[config.mk]
export PLATFORM = asap7
export DESIGN_NAME = control_sequencer
export DESIGN_NICKNAME = d
export VERILOG_FILES = /design/src/rtl/control_sequencer_pkg.sv /design/src/rtl/control_sequencer.sv
export SDC_FILE = /design/constraint.sdc
export NUM_CORES = 1
export LEC_CHECK = 0
export BUFFER_PORTS_ARGS = -buffer_cell BUFx2_ASAP7_75t_R
export CORE_UTILIZATION = 23
export CORNER = WC
export CTS_BUF_LIST = BUFx8_ASAP7_75t_R
export DETAILED_ROUTE_END_ITERATION = 12
export SYNTH_ARGS = -nofsm -noshare
export SYNTH_HDL_FRONTEND = slang
export SYNTH_SLANG_ARGS = --single-unit
export TNS_END_PERCENT = 1
[constraint.sdc]
# times in ps, capacitances in fF
create_clock -name clk -period 500 [get_ports clk]
set_input_delay 75 -clock clk [delete_from_list [all_inputs] [get_ports clk]]
set_output_delay 75 -clock clk [all_outputs]
set_load 1 [all_outputs]
[src/rtl/control_sequencer_pkg.sv]
`default_nettype none
// ============================================================================
//  Module   : control_sequencer_pkg
//  Purpose  : Shared types and constants for the accumulator-datapath
//             instruction sequencer: opcodes, FSM states, ACC-bus source
//             and ALU op encodings, and instruction field positions.
//  Ports    : none (package)
//  Revision : 1.0  initial release
// ============================================================================
package control_sequencer_pkg;

  typedef enum logic [3:0] {
    OP_NOP   = 4'd0,
    OP_GET   = 4'd1,
    OP_PUT   = 4'd2,
    OP_LOADI = 4'd3,
    OP_LOAD  = 4'd4,
    OP_STORE = 4'd5,
    OP_ADD   = 4'd8,
    OP_SUB   = 4'd9,
    OP_AND   = 4'd10,
    OP_OR    = 4'd11,
    OP_HALT  = 4'd15
  } opcode_e;

  typedef enum logic [2:0] {
    ST_IDLE   = 3'd0,
    ST_FETCH  = 3'd1,
    ST_DECODE = 3'd2,
    ST_EXEC   = 3'd3,
    ST_MEM    = 3'd4,
    ST_HALTED = 3'd5
  } state_e;

  typedef enum logic [1:0] {
    ACC_SRC_NONE = 2'd0,
    ACC_SRC_ALU  = 2'd1,
    ACC_SRC_IMM  = 2'd2,
    ACC_SRC_DMEM = 2'd3
  } acc_src_e;

  typedef enum logic [1:0] {
    ALU_ADD = 2'd0,
    ALU_SUB = 2'd1,
    ALU_AND = 2'd2,
    ALU_OR  = 2'd3
  } alu_op_e;

  // Instruction field positions (16-bit instruction word)
  localparam int OPC_MSB = 15;
  localparam int OPC_LSB = 12;
  localparam int ALU_MSB = 13;
  localparam int ALU_LSB = 12;
  localparam int IMM_MSB = 11;
  localparam int IMM_LSB = 4;
  localparam int REG_MSB = 3;
  localparam int REG_LSB = 0;

endpackage
`default_nettype wire

[src/rtl/control_sequencer.sv]
`default_nettype none
// ============================================================================
//  Module   : control_sequencer
//  Purpose  : Multi-cycle fetch/decode/execute sequencer that drives the
//             register file strobes, ALU op, ACC-bus source select and the
//             data-memory handshake.
//  Ports    : clk, reset_n (sync, active-low), run
//             imem_req/imem_ack/imem_rdata   instruction fetch port
//             dmem_req/dmem_we/dmem_ack      data memory handshake
//             reg_addr, acc_write_enable, read_get_to_acc, write_put_acc,
//             read_data_output_enable, status_write_enable  register file
//             acc_src, imm, alu_op           datapath selects
//             pc_advance, retired_count, halted, illegal_op  status
//  Revision : 1.0  initial release
// ============================================================================
module control_sequencer
  import control_sequencer_pkg::*;
#(
  parameter int DATA_W         = 8,
  parameter int INSTR_W        = 16,
  parameter int REG_ADDR_WIDTH = 4,
  parameter int COUNT_W        = 16
) (
  input  logic                      clk,
  input  logic                      reset_n,
  input  logic                      run,
  output logic                      imem_req,
  input  logic                      imem_ack,
  input  logic [INSTR_W-1:0]        imem_rdata,
  output logic                      dmem_req,
  output logic                      dmem_we,
  input  logic                      dmem_ack,
  output logic [REG_ADDR_WIDTH-1:0] reg_addr,
  output logic                      acc_write_enable,
  output logic                      read_get_to_acc,
  output logic                      write_put_acc,
  output logic                      read_data_output_enable,
  output logic                      status_write_enable,
  output logic [1:0]                acc_src,
  output logic [DATA_W-1:0]         imm,
  output logic [1:0]                alu_op,
  output logic                      pc_advance,
  output logic [COUNT_W-1:0]        retired_count,
  output logic                      halted,
  output logic                      illegal_op
);

  state_e               r_state;
  logic [INSTR_W-1:0]   r_ir;
  logic [COUNT_W-1:0]   r_retired_count;

  opcode_e              w_op;
  logic                 w_retire;

  assign retired_count = r_retired_count;

  // Decoder: everything is a function of r_state/r_ir, except the MEM
  // ack cycle, where completion (and the LOAD ACC write) follows dmem_ack.
  always_comb begin
    w_op                    = opcode_e'(r_ir[OPC_MSB:OPC_LSB]);
    w_retire                = 1'b0;
    imem_req                = 1'b0;
    dmem_req                = 1'b0;
    dmem_we                 = 1'b0;
    reg_addr                = '0;
    imm                     = '0;
    alu_op                  = '0;
    acc_write_enable        = 1'b0;
    read_get_to_acc         = 1'b0;
    write_put_acc           = 1'b0;
    read_data_output_enable = 1'b0;
    status_write_enable     = 1'b0;
    acc_src                 = ACC_SRC_NONE;
    illegal_op              = 1'b0;
    halted                  = 1'b0;

    // Instruction fields are presented from DECODE until the instruction leaves.
    if (r_state == ST_DECODE || r_state == ST_EXEC || r_state == ST_MEM) begin
      reg_addr = REG_ADDR_WIDTH'(r_ir[REG_MSB:REG_LSB]);
      imm      = DATA_W'(r_ir[IMM_MSB:IMM_LSB]);
      alu_op   = r_ir[ALU_MSB:ALU_LSB];
    end

    case (r_state)
      ST_FETCH: imem_req = 1'b1;
      ST_EXEC: begin
        case (w_op)
          OP_NOP: w_retire = 1'b1;
          OP_GET: begin
            read_get_to_acc  = 1'b1;
            acc_write_enable = 1'b1;
            w_retire         = 1'b1;
          end
          OP_PUT: begin
            write_put_acc = 1'b1;
            w_retire      = 1'b1;
          end
          OP_LOADI: begin
            acc_src          = ACC_SRC_IMM;
            acc_write_enable = 1'b1;
            w_retire         = 1'b1;
          end
          OP_ADD, OP_SUB, OP_AND, OP_OR: begin
            read_data_output_enable = 1'b1;
            acc_src                 = ACC_SRC_ALU;
            acc_write_enable        = 1'b1;
            status_write_enable     = 1'b1;
            w_retire                = 1'b1;
          end
          OP_LOAD, OP_STORE, OP_HALT: ;
          default: begin
            // Undefined opcode: flag it, then retire as a NOP.
            illegal_op = 1'b1;
            w_retire   = 1'b1;
          end
        endcase
      end
      ST_MEM: begin
        dmem_req = 1'b1;
        dmem_we  = (w_op == OP_STORE);
        if (dmem_ack) begin
          w_retire = 1'b1;
          if (w_op == OP_LOAD) begin
            acc_src          = ACC_SRC_DMEM;
            acc_write_enable = 1'b1;
          end
        end
      end
      ST_HALTED: halted = 1'b1;
      default: ;
    endcase

    pc_advance = w_retire;
  end

  always_ff @(posedge clk) begin
    if (!reset_n) begin
      r_state         <= ST_IDLE;
      r_ir            <= '0;
      r_retired_count <= '0;
    end else begin
      case (r_state)
        ST_IDLE:   if (run) r_state <= ST_FETCH;
        ST_FETCH: begin
          if (imem_ack) begin
            r_ir    <= imem_rdata;
            r_state <= ST_DECODE;
          end
        end
        ST_DECODE: r_state <= ST_EXEC;
        ST_EXEC: begin
          if (w_op == OP_LOAD || w_op == OP_STORE) r_state <= ST_MEM;
          else if (w_op == OP_HALT)                r_state <= ST_HALTED;
        end
        ST_HALTED: r_state <= ST_HALTED;
        default:   ;
      endcase
      // Retirement decides the follow-on state for both EXEC and MEM.
      if (w_retire) begin
        r_state         <= run ? ST_FETCH : ST_IDLE;
        r_retired_count <= r_retired_count + COUNT_W'(1);
      end
    end
  end

endmodule
`default_nettype wire

# Word-level counts from Yosys, hierarchy flattened
# Index checks and enable logic that the tools add are counted.
# op_classes
n_addsub,1
n_eq_ne,18
n_mux,33
n_reduce_logical,12
# ops
operator,count
== test 4 bit (second input constant),5
two-way mux 1 bit,18
adder 16 x 1 -> 16 bit (second input constant),1
two-way mux 3 bit,5
one-hot mux 3 bit (5 select lines),1
OR reduction 11 bit,1
== test 4 x 2 -> 1 bit (second input constant),2
== test 4 x 3 -> 1 bit (second input constant),2
two-way mux 8 bit,1
one-hot mux 2 bit (2 select lines),2
== test 3 x 2 -> 1 bit (second input constant),2
== test 3 bit (second input constant),2
two-way mux 2 bit,3
!= test 3 bit (second input constant),2
nonzero test 6 bit,1
OR reduction 6 bit,1
== test 4 x 1 -> 1 bit (second input constant),1
zero test 4 bit,1
two-way mux 4 bit,1
!= test 4 x 2 -> 1 bit (second input constant),1
one-hot mux 1 bit (2 select lines),2
AND reduction 4 bit,1
OR reduction 4 bit,1
== test 3 x 1 -> 1 bit (second input constant),1
other kinds (4),6
# word_totals
reg_bits,35
input_bits,21
out_inout_bits,43
elab_cells,67

# Logic depth before layout (Yosys ltp)
# Gate-level depths: netlist of run 1.
# logic_depth
depth_word,6
mapped_depth,8
mapped_depth_nobuf,6

# Worst setup path after synthesis of run 1
# No wires, ideal clock.
# synth_timing
path_kind,register -> output
start,register r_state[2]
end,output alu_op[0]
arrival_time_ps,335.1
t_required_ps,425.0
slack_ps,89.9
stages_incl_launch_ff,8
n_path_buf,3
cell_sequence,DFFHQNx1 BUFx3 INVx2 AND3x1 BUFx2 AOI21x1 BUFx2 NOR2x1
# synth_between
elab_chain_len,4
elab_cells_between_ends,6
cone_classes,eq/ne: 3; mux: 1; reduce/logical: 2
# synth_rtl
item,line_no,source
from (decl),control_sequencer.sv:48,state_e r_state;
from (signal assigned),control_sequencer.sv:160,r_state <= run ? ST_FETCH : ST_IDLE;
== test 3 x 2 -> 1 bit,control_sequencer.sv:78,if (r_state == ST_DECODE || r_state == ST_EXEC || r_state == ST_MEM) begin
logical OR 1 bit,control_sequencer.sv:78,
logical OR 1 bit *,control_sequencer.sv:78,
two-way mux 2 bit *,control_sequencer.sv:78,
to (decl),control_sequencer.sv:41,"output logic [1:0] alu_op,"
# Every way passes the cells marked *; elsewhere a longest branch is shown, timed or not.

# Worst setup path in the final report of run 1
# layout_timing
start,register r_state[2]
end,output acc_src[1]
# layout_between
elab_chain_len,2
elab_cells_between_ends,3
cone_classes,eq/ne: 2; mux: 1
# layout_rtl
item,line_no,source
== test 3 bit or == test 3 x 2 -> 1 bit (tied branches),control_sequencer.sv:84,case (r_state)
one-hot mux 2 bit (2 select lines) *,control_sequencer.sv:84,
to (decl),control_sequencer.sv:39,"output logic [1:0] acc_src,"
# Marked as above.

==> impl_summary.md, run 1 <==
CTS
The clock passes through at most 2 buffers. The number of levels the H-tree was split into is 2. The number of sinks handled by clock tree synthesis is 35. The number of buffers inserted during clock tree synthesis is 5.

Hold repair after CTS inserted 0 buffers. The clock tree from TritonCTS is done. The insertion delay of the later-clocked pin in the worst-skew pair is 66 ps. The buffer cell driving the clock tree root is BUFx8_ASAP7_75t_R. The clock slew seen by the registers of the worst setup and hold paths is 22 ps.

Timing
The final hold violation count is 0. Setup repair after global routing left no endpoint under its margin. The count of final max-slew check failures came to 0. For the pin with the worst max-slew slack, the measured transition is 182 ps. The final clock skew is 2.56 ps. For this run, the top clock speed supported by timing is 2070 MHz. Measured against its own limit, the worst slew margin works out to 43.2%. The minimum clock period after layout is between 400 and 500 ps. The final count of negative-setup-slack endpoints is 0. The final period utilization is a little over nine tenths. The summed negative setup slack over all endpoints is 0 ps.

Critical path
The category of the most critical setup path is flop to output port. Along the worst path, the maximum fanout reaches 8. The sort of element at the end of the critical path is an output port.

Data arrives at the worst endpoint at 408 ps. The largest individual stage delay along the critical path comes from the cell DFFHQNx1_ASAP7_75t_R. The startpoint type of the worst setup path is a flop.

In this design, the critical path's most frequently occurring cell is BUFx2_ASAP7_75t_R. In this design, the stage delay of the slowest critical-path cell is approximately 85 ps. The critical path's top delay family is simple AND/OR/NAND/NOR gates. The buffers plus inverters on the worst setup path is 2.

The register-to-register path setup slack is 74 ps. The required time at the endpoint of the critical path is 425 ps. Traced cell by cell, the critical path runs through BUFx2, AND3x2, AND2x2, AND3x1, OA21x2, BUFx2.

Floorplan
The height of the chip is about 13 um. The number of I/O pins is between 60 and 70. The x dimension of the die is 13.4 um.

The core footprint is 126 um^2. The count of standard-cell rows is slightly above 40. The effective utilization at floorplan is 23.9%. The die covers 180 um^2.

Route
After detailed routing, the number of vias per cell comes to 6.00. The first detailed-routing pass took 2 iterations. The total detailed-routing wirelength is 647 um. The detailed router put a total of 280 um of wire on M2.

The average routed wire per standard cell is roughly 1.7 um. The routed design uses 72 um of M4 wire. After detailed routing, the number of remaining DRC violations is 0. After the first detailed-routing iteration, the DRC count stood at 49.

Across all layers, the routed design uses 2,255 vias. The detail route stage leaves a number of antenna-violating nets equal to 0. The routed wire length on M3 is 277 um.

Layout
For this run, the post-layout net count is 314. The most common library cell in the layout ignoring fill and taps is BUFx2_ASAP7_75t_R. Of the cells placed in the final design, the portion with a size suffix greater than 1 is between 40% and 50%.

The layout overhead on the synthesized area is 21.0%. The antenna cell count is 0. Leaving out fill and tap cells, the most frequent cells in the layout are BUFx2_ASAP7_75t_R (68), DFFHQNx1_ASAP7_75t_R (35), INVx1_ASAP7_75t_R (27).

Synthesis
The count of mapped cells out of synthesis is between 200 and 250. The mapped netlist covers 30.0 um^2. Counting flops and latches in the post-synthesis netlist gives 35. The number of distinct standard cells referenced by the synthesized netlist is 27. After synthesis, flip-flops and latches occupy 34.1% of the total area. The count of synthesis-stage warnings from yosys is 1. The net count after synthesis is between 200 and 300. In this run the mean area of a mapped cell was between 0.1 and 0.15 um^2.

Global routing
The M4 track utilization from global routing is 2.67%. The pin count of the biggest net entering global routing is 29. The first-pass GRT wire length is roughly 1000 um. The overall fraction of global-route tracks in use is 4.48%.

The layer with the highest usage is M2. Global routing consumed, on the M3 layer, roughly 7.9% of the routing resources. The M2 usage in global routing is between 10% and 20%. After global routing the overflow that remains totals 0. The number of global-route vias before repair is 2,185.

Placement
Input and output buffers added on the ports amount to 63. The post-DP HPWL is around 480 um. At the end of routability-driven placement, the weighted congestion stood at 0.538.

Power and ir drop
For this design the static power due to leakage is 475 nW. The completed layout was analyzed and its total power is roughly 0.16 mW. The peak ir drop on the vdd network is 1350 uV. The ratio of total power to cell area is 4500 nW/um^2.

Min path
The min-delay analysis places its worst path in the category input pin to flop.

Run status
The flow ran to the end, and the final reports show no timing, DRC or antenna violations.

Job
The tool flagged a number of max-cap violations equal to 0.
[worst paths after layout]
| path | from | to | depth (start not counted) |
|---|---|---|---|
| worst min register to register | retired_count[6] | retired_count[6] | 1 |
| worst max-delay path | r_state[2] | acc_src[1] | 6 |
| worst max register to register | r_ir[15] | retired_count[15] | 6 |
| worst min-delay path | run | r_state[0] | 3 |
[per-layer routing]
layer  part of all wire (%)  vias up
M1                        -      921
M2                       43     1171
M3                       43      134
M4                       11       29
M5                      2.5        0
M6                        0        0
M7                        0        -
[cells in the mapped netlist]
master / number / area (um^2)
AND2x2_ASAP7_75t_R: 9 / 0.787
OA211x2_ASAP7_75t_R: 19 / 2.22
AND4x1_ASAP7_75t_R: 4 / 0.408
AO31x2_ASAP7_75t_R: 8 / 1.87
NAND2x2_ASAP7_75t_R: 1 / 0.146
OR2x2_ASAP7_75t_R: 6 / 0.525
AOI21x1_ASAP7_75t_R: 3 / 0.350
OA31x2_ASAP7_75t_R: 1 / 0.219
INVx2_ASAP7_75t_R: 2 / 0.117
AO21x1_ASAP7_75t_R: 10 / 0.875
OR3x1_ASAP7_75t_R: 9 / 0.787
BUFx2_ASAP7_75t_R: 28 / 2.04
INVx4_ASAP7_75t_R: 1 / 0.0875
AO21x2_ASAP7_75t_R: 1 / 0.102
BUFx6f_ASAP7_75t_R: 2 / 0.292
AO221x1_ASAP7_75t_R: 1 / 0.146
OR4x1_ASAP7_75t_R: 12 / 1.22
BUFx3_ASAP7_75t_R: 3 / 0.262
OA21x2_ASAP7_75t_R: 3 / 0.306
XNOR2x2_ASAP7_75t_R: 1 / 0.160
AND3x1_ASAP7_75t_R: 20 / 1.75
INVx1_ASAP7_75t_R: 27 / 1.18
NOR2x1_ASAP7_75t_R: 20 / 1.75
NAND2x1_ASAP7_75t_R: 18 / 1.57
DFFHQNx1_ASAP7_75t_R: 35 / 10.2
AND5x1_ASAP7_75t_R: 4 / 0.467
OAI21x1_ASAP7_75t_R: 1 / 0.117
[state kept, by name, summed over array words and instances, names as in the netlist]
| name | cells |
|---|---|
| retired_count | 16 |
| r_ir | 16 |
| r_state | 3 |
[kinds of logic (layout without fill, tap and decap cells)]
family | after synthesis | count (layout) | share of synthesized area [%]
AND/OR/NAND/NOR | 103 | 103 | 31.4
buffers and inverters | 63 | 108 | 13.3
AO/OA/AOI/OAI | 47 | 47 | 20.7
flip-flops | 35 | 35 | 34.1
XOR/XNOR | 1 | 1 | 0.535
[layout make-up]
type,instances,area (um^2)
fill,581,89.3
tap,82,2.39
timing repair buffer,70,5.19
sequential,35,10.2
clock buffer,7,1.22
multi-input combinational,151,15.8
clock inverter,1,0.0437
inverter,30,1.40
[metrics by stage]
step	std cells	hold WS [ps]	instance area (um^2)	utilization, %	worst slack, ps
after CTS	375	49.9	36.1	28.8	1.63
final	376	50.4	36.2	28.9	17.1
after floorplan	249	87.5	30.0	-	89.9
after global routing	376	51.3	36.2	28.9	3.73
after detailed placement	365	95.6	34.6	27.6	53.6
after global placement	365	94.1	34.6	27.6	66.8
[repair_timing]
action | 4_1_cts | 5_1_grt
pin swaps | 0 | 0
setup endpoints to repair | 14 | 2
resized for setup | 0 | 2
setup buffers | 2 | 1
cloned | 0 | 0
[power by group]
part / leakage, nW / switching (mW) / internal (mW)
clock: 23.5 / 0.0224 / 0.0373
sequential: 90.8 / 0.00370 / 0.0716
combinational: 361 / 0.0143 / 0.0132
total: 475 / 0.0404 / 0.122
[tightest hold or removal path, cell delays in order]
cell	delay, ps
BUFx2_ASAP7_75t_R	26
NAND2x1_ASAP7_75t_R	20
AOI21x1_ASAP7_75t_R	15
Note: power is estimated with default switching activity, not from simulation.
==> inputs of run 2 (changes only) <==
--- a/config.mk
+++ b/config.mk
@@ -6,10 +6,13 @@
 export NUM_CORES = 1
 export LEC_CHECK = 0
 export BUFFER_PORTS_ARGS = -buffer_cell BUFx2_ASAP7_75t_R
+export CELL_PAD_IN_SITES_DETAIL_PLACEMENT = 0
+export CELL_PAD_IN_SITES_GLOBAL_PLACEMENT = 1
 export CORE_UTILIZATION = 23
 export CORNER = WC
 export CTS_BUF_LIST = BUFx8_ASAP7_75t_R
 export DETAILED_ROUTE_END_ITERATION = 12
+export PLACE_DENSITY_LB_ADDON = 0.1
 export SYNTH_ARGS = -nofsm -noshare
 export SYNTH_HDL_FRONTEND = slang
 export SYNTH_SLANG_ARGS = --single-unit
==> constraint.sdc (replaced) <==
# times in ps, capacitances in fF
create_clock -name clk -period 470 [get_ports clk]
set_input_delay 70.5 -clock clk [delete_from_list [all_inputs] [get_ports clk]]
set_output_delay 70.5 -clock clk [all_outputs]
set_load 1 [all_outputs]
==> impl_summary.md, run 2 (synthesis results as in run 1) <==
Timing
The final period utilization is a little over nine tenths. The transition time of the tightest slew-check pin is around 180 ps. The final hold violation count was 0. The worst max-slew margin expressed relative to the limit is 43.6%. The maximum achievable frequency is between 2000 and 2500 MHz. Summed over all failing endpoints, the final setup total negative slack is 0 ps. The final clock skew is 3.05 ps. Setup repair after global routing left no endpoint under its margin. The minimum clock period after layout is between 400 and 500 ps.

The count of final max-slew check failures was 0. The final count of negative-setup-slack endpoints is 0.

Route
The via count is 2,294. The iteration-0 DRC count of the detailed router is 82. In the routed design, unresolved DRC markers number 0. Before antenna repair, the detailed router went through 2 iterations.

Wires add up to 708 um. The via density per instance is 5.93. Once detail routing completed, the nets flagged for antenna violations numbered 0. Dividing the detail-routed wire length by the instance count gives 1.83 um.

Global routing
Global routing consumed, on the M3 layer, 8.85% of the routing resources. The first-pass GRT wire length is roughly 1100 um. The number of global-route vias before repair was 2,170. Entering global routing, the biggest net connects 29 pins.

M2 is the most crowded layer. For this run, global-route usage on M2 was measured as 10.9%. The overall fraction of global-route tracks in use is 4.89%. The M4 track utilization from global routing is under 10%. The total overflow reported by the global router is 0.

CTS
TritonCTS created 5 clock buffers. The number of sinks handled by clock tree synthesis is 35. The buffer cell driving the clock tree root is BUFx8_ASAP7_75t_R. The number of levels the H-tree was split into is 2. TritonCTS built the clock tree. The insertion delay of the later-clocked pin in the worst-skew pair is 67 ps. After clock tree synthesis, the clock-pin slew on the worst setup and hold paths is 22 ps.

In this run the deepest clock path goes through 2 buffers.

Critical path
The sort of element at the end of the critical path is an output port. The worst register-to-register path has a setup slack of between 20 and 30 ps. Broken down by cell family, the worst path's largest delay share belongs to simple AND/OR/NAND/NOR gates. The data arrival time of the critical path is ~380 ps. The cell at the slowest stage of the critical path is DFFHQNx1_ASAP7_75t_R.

Walking the worst path, the cells encountered are INVx2, AND3x4, AND2x2, AND3x1, OA21x2, BUFx2. The buffers plus inverters on the worst setup path is 2. Along the worst path, the maximum fanout reaches 6. At the worst endpoint, the required time is 400 ps.

In this design, the stage delay of the slowest critical-path cell is 104 ps. The category of the most critical setup path is flop to output port. STA classifies the critical path startpoint as a flop.

Placement
Summed over all nets, the half-perimeter wirelength after detailed placement is 515 um. The number of I/O port buffers is 63. The routability congestion estimate from global placement is 0.524.

Floorplan
From bottom edge to top edge, the die measures 13.4 um. In this run the horizontal extent of the chip is about 13 um. 64 I/O pins were placed. The die outline area is 180 um^2. Once the floorplan was initialized, standard cells occupied 23.9% of the core. The floorplan step defined a core boundary enclosing 126 um^2. In this run the core area contains 41 standard-cell rows.

Layout
The fraction of layout cells with a size suffix above 1 is 46.6%. The post-layout net count is 325. The number of antenna diodes in the final layout is 0.

The layout overhead on the synthesized area is 23.4%. The most common library cell in the layout ignoring fill and taps is BUFx2_ASAP7_75t_R. The library cells used most frequently in the layout, excluding fill and tap cells, are BUFx2_ASAP7_75t_R (78), DFFHQNx1_ASAP7_75t_R (35), INVx1_ASAP7_75t_R (28).

Power and ir drop
The peak ir drop on the vdd network is between 1500 and 2000 uV. For this design the static power due to leakage is 496 nW. For this design the ratio of total power to cell area is roughly 4500 nW/um^2. The post-route total power is 0.165 mW.

Run status
The flow ran to the end, and the final reports show no timing, DRC or antenna violations.

Min path
The worst min-delay path class is input pin to flop.

Job
Across the run, the number of max-cap violations was 0.
==> run 2: cell types whose count changed in the layout (fill, tap and decap cells not counted), sizes merged <==
cell and delta:
INV +2, BUF +9
==> run 2: worst paths after layout <==
check,startpoint,endpoint,cells past startpoint
min reg2reg,retired_count[6],retired_count[6],1
max reg2reg,r_state[1],retired_count[15],7
max,r_state[1],acc_src[1],6
min,run,r_state[0],3
==> run 2: worst min-delay path: stages <==
cell                 delay [ps]
BUFx2_ASAP7_75t_R            26
NAND2x1_ASAP7_75t_R          20
AOI21x1_ASAP7_75t_R          14
==> run 2: cell type report <==
class	count	area, um^2
Fill cell	609	88.6
Multi-Input combinational cell	151	15.9
Sequential cell	35	10.2
Timing Repair Buffer	81	6.01
Tap cell	82	2.39
Inverter	30	1.43
Clock buffer	5	0.875
Clock inverter	3	0.146
==> run 2: repair_timing <==
action / CTS / global route
hold buffers: 0 / 0
setup endpoints to repair: 17 / 15
pin swaps: 0 / 1
setup buffers: 4 / 3
gates resized for setup: 6 / 2
==> run 2: power by group <==
group | internal, mW | total, mW | switching (mW)
combinational | 0.0149 | 0.0312 | 0.0159
sequential | 0.0761 | 0.0797 | 0.00346
clock | 0.0293 | 0.0543 | 0.0250
==> run 2: layer usage <==
layer	up-vias	routed length, um	part of all wire, %
M1	943	-	-
M2	1193	301	43
M3	115	318	45
M4	43	54	7.6
M5	0	34	4.8
M6	0	0	0
M7	-	0	0
==> run 2: through the flow <==
stage / utilization (%) / hold slack (ps) / instance area, um^2 / worst slack, ps / std cells
after floorplan: - / 83.7 / 30.0 / 64.1 / 249
after global placement: 28.0 / 99.0 / 35.2 / 45.8 / 372
after detailed placement: 28.0 / 98.6 / 35.2 / 44.1 / 372
after CTS: 29.2 / 42.8 / 36.7 / 0.893 / 384
after global routing: 29.4 / 43.4 / 37.0 / 1.09 / 387
final: 29.4 / 44.1 / 37.0 / 16.0 / 387
==> inputs of run 3 (changes only) <==
--- a/config.mk
+++ b/config.mk
@@ -8,7 +8,7 @@
 export BUFFER_PORTS_ARGS = -buffer_cell BUFx2_ASAP7_75t_R
 export CELL_PAD_IN_SITES_DETAIL_PLACEMENT = 0
 export CELL_PAD_IN_SITES_GLOBAL_PLACEMENT = 1
-export CORE_UTILIZATION = 23
+export CORE_UTILIZATION = 42
 export CORNER = WC
 export CTS_BUF_LIST = BUFx8_ASAP7_75t_R
 export DETAILED_ROUTE_END_ITERATION = 12
==> impl_summary.md, run 3 (synthesis results as in run 1) <==
CTS
The clock tree buffer depth is 2. The number of buffers inserted during clock tree synthesis is 5. After clock tree synthesis, the clock-pin slew on the worst setup and hold paths is 22 ps. TritonCTS built the clock tree. For this design, the sink count on the clock tree is 35. At the later pin of the worst-skew pair, clock insertion delay measures 66 ps.

The buffer cell driving the clock tree root is BUFx8_ASAP7_75t_R. The H-tree was split into 2 levels.

Placement
The number of I/O port buffers is 63. The wire-length estimate of the detail-placed layout is 432 um. The cell count after placement is approximately 350. The congestion estimate from routability-driven global placement came to 0.549.

Timing
On the final layout, the worst clock skew is about 2.5 ps. The worst max-slew margin expressed relative to the limit is 45.5%. The worst hold slack across all endpoints is 47.6 ps.

The count of final max-slew check failures is 0. Setup repair after global routing left no endpoint under its margin. The final hold violation count came to 0. Static timing analysis puts the maximum clock frequency at 2210 MHz. The final period utilization is between 90% and 100%. The minimum clock period after layout is ~450 ps. For the final routed database, the setup TNS stands at 0 ps. At the pin with the least slew margin, the transition time is between 150 and 200 ps. The final count of negative-setup-slack endpoints is 0.

Floorplan
The height of the chip is ~10 um. Pin placement for this block handled 64 I/O pins. The x dimension of the die is 10.4 um. The core footprint is 67.8 um^2.

Once the floorplan was initialized, standard cells occupied between 40% and 50% of the core. The floorplan step defined a die boundary enclosing 109 um^2. The count of standard-cell rows is 30.

Critical path
On the critical path, the stage with the largest delay is an instance of DFFHQNx1_ASAP7_75t_R. The dominant cell type by count on the critical path is AND2x2_ASAP7_75t_R. The signal on the critical path passes through AND2x2, AND2x2, OA31x2, INVx6, BUFx6f.

The required time at the endpoint of the critical path is approximately 400 ps. Data arrives at the worst endpoint at approximately 380 ps. In this run the worst path has a maximum fanout of 19.

In this design, the stage delay of the slowest critical-path cell is between 100 and 150 ps. The critical path is of the flop to output port type. The worst setup path is captured at an output port.

The startpoint type of the worst setup path is a flop.

Layout
From synthesis to final layout, the design area changed by 20.1%. The post-route non-filler standard cell count is 360. The top cell types in the final layout, fill and taps aside, are BUFx2_ASAP7_75t_R (73), DFFHQNx1_ASAP7_75t_R (35), INVx1_ASAP7_75t_R (28). In the final layout, the share of cells above drive strength 1 is between 40% and 50%. The most common library cell in the layout ignoring fill and taps is BUFx2_ASAP7_75t_R. The final core area utilization is a little over half. The post-layout net count is 320. The antenna cell count is 0.

Route
In this run the remaining antenna-violating nets after routing total 0. Before antenna repair, the detailed router went through 3 iterations. Dividing the detail-routed via count by the number of cells gives between 6 and 7. The first routing iteration left 76 violations. The average routed wire per standard cell is 1.65 um. The residual DRC count is 0. For this block, the routed nets add up to a little under 600 um of wire. The via count is 2,284.

Run status
The flow ran to the end, and the final reports show no timing, DRC or antenna violations.

Power and ir drop
The peak ir drop on the vdd network is 1220 uV. The static power due to leakage is 487 nW. The post-route total power is 0.164 mW. The ratio of total power to cell area is 4550 nW/um^2.

Min path
The worst min-delay path class is input pin to flop.

Job
Across the run, the number of max-cap violations was 0.

Global routing
For this run, the total global-route usage over all layers was measured as 6.70%. Entering global routing, the biggest net connects 29 pins. The first-pass GRT wire length is 963 um.

The number of global-route vias before repair came to 2,167. The total overflow reported by the global router is 0.
==> run 3: repair_timing <==
action | 4_1_cts | 5_1_grt
hold buffers | 0 | 0
setup endpoints to repair | 17 | 2
gates resized for setup | 7 | 1
setup buffers | 1 | 4
==> run 3: final timing paths <==
path                    startpoint                 to  slack [ps]  cells after the start
hold / removal                 run         r_state[0]          48                      3
hold reg to reg   retired_count[6]   retired_count[6]          94                      1
setup reg to reg          r_ir[13]  retired_count[15]          54                      6
setup / recovery          r_ir[13]         pc_advance          17                      5
==> run 3: layout make-up <==
| type | count | area, um^2 |
|---|---|---|
| clock buffers | 5 | 0.875 |
| clock inverters | 3 | 0.146 |
| fillers | 401 | 31.8 |
| inverters | 30 | 1.43 |
| multi-input cells | 151 | 15.9 |
| flip-flops and latches | 35 | 10.2 |
| well taps | 60 | 1.75 |
| repair buffers | 76 | 5.70 |
==> run 3: critical path, delay by kind of cell (launching register included) <==
| family | cells | cell delay [ps] |
|---|---|---|
| flip-flops | 1 | 106 |
| AO/OA/AOI/OAI | 1 | 48 |
| buffers and inverters | 2 | 67 |
| AND/OR/NAND/NOR | 2 | 91 |
==> run 3: routing by layer <==
| metal | wire (um) | track usage [%] |
|---|---|---|
| M7 | 0 | 0 |
| M6 | 0 | 0 |
| M5 | 30 | 2.79 |
| M4 | 47 | 3.38 |
| M3 | 264 | 11.9 |
| M2 | 252 | 15.0 |
==> run 3: per-stage QoR <==
stage,instance area (um^2),setup WS (ps)
after floorplan,30.0,64.1
final,36.0,17.0
after global placement,34.3,43.8
after detailed placement,34.3,34.8
after CTS,35.7,-2.27
after global routing,36.0,4.35
==> run 3: where the power goes <==
group          switching [mW]  internal [mW]  total (mW)
Combinational          0.0157         0.0149      0.0310
Clock                  0.0234         0.0293      0.0527
Sequential            0.00370         0.0762      0.0800
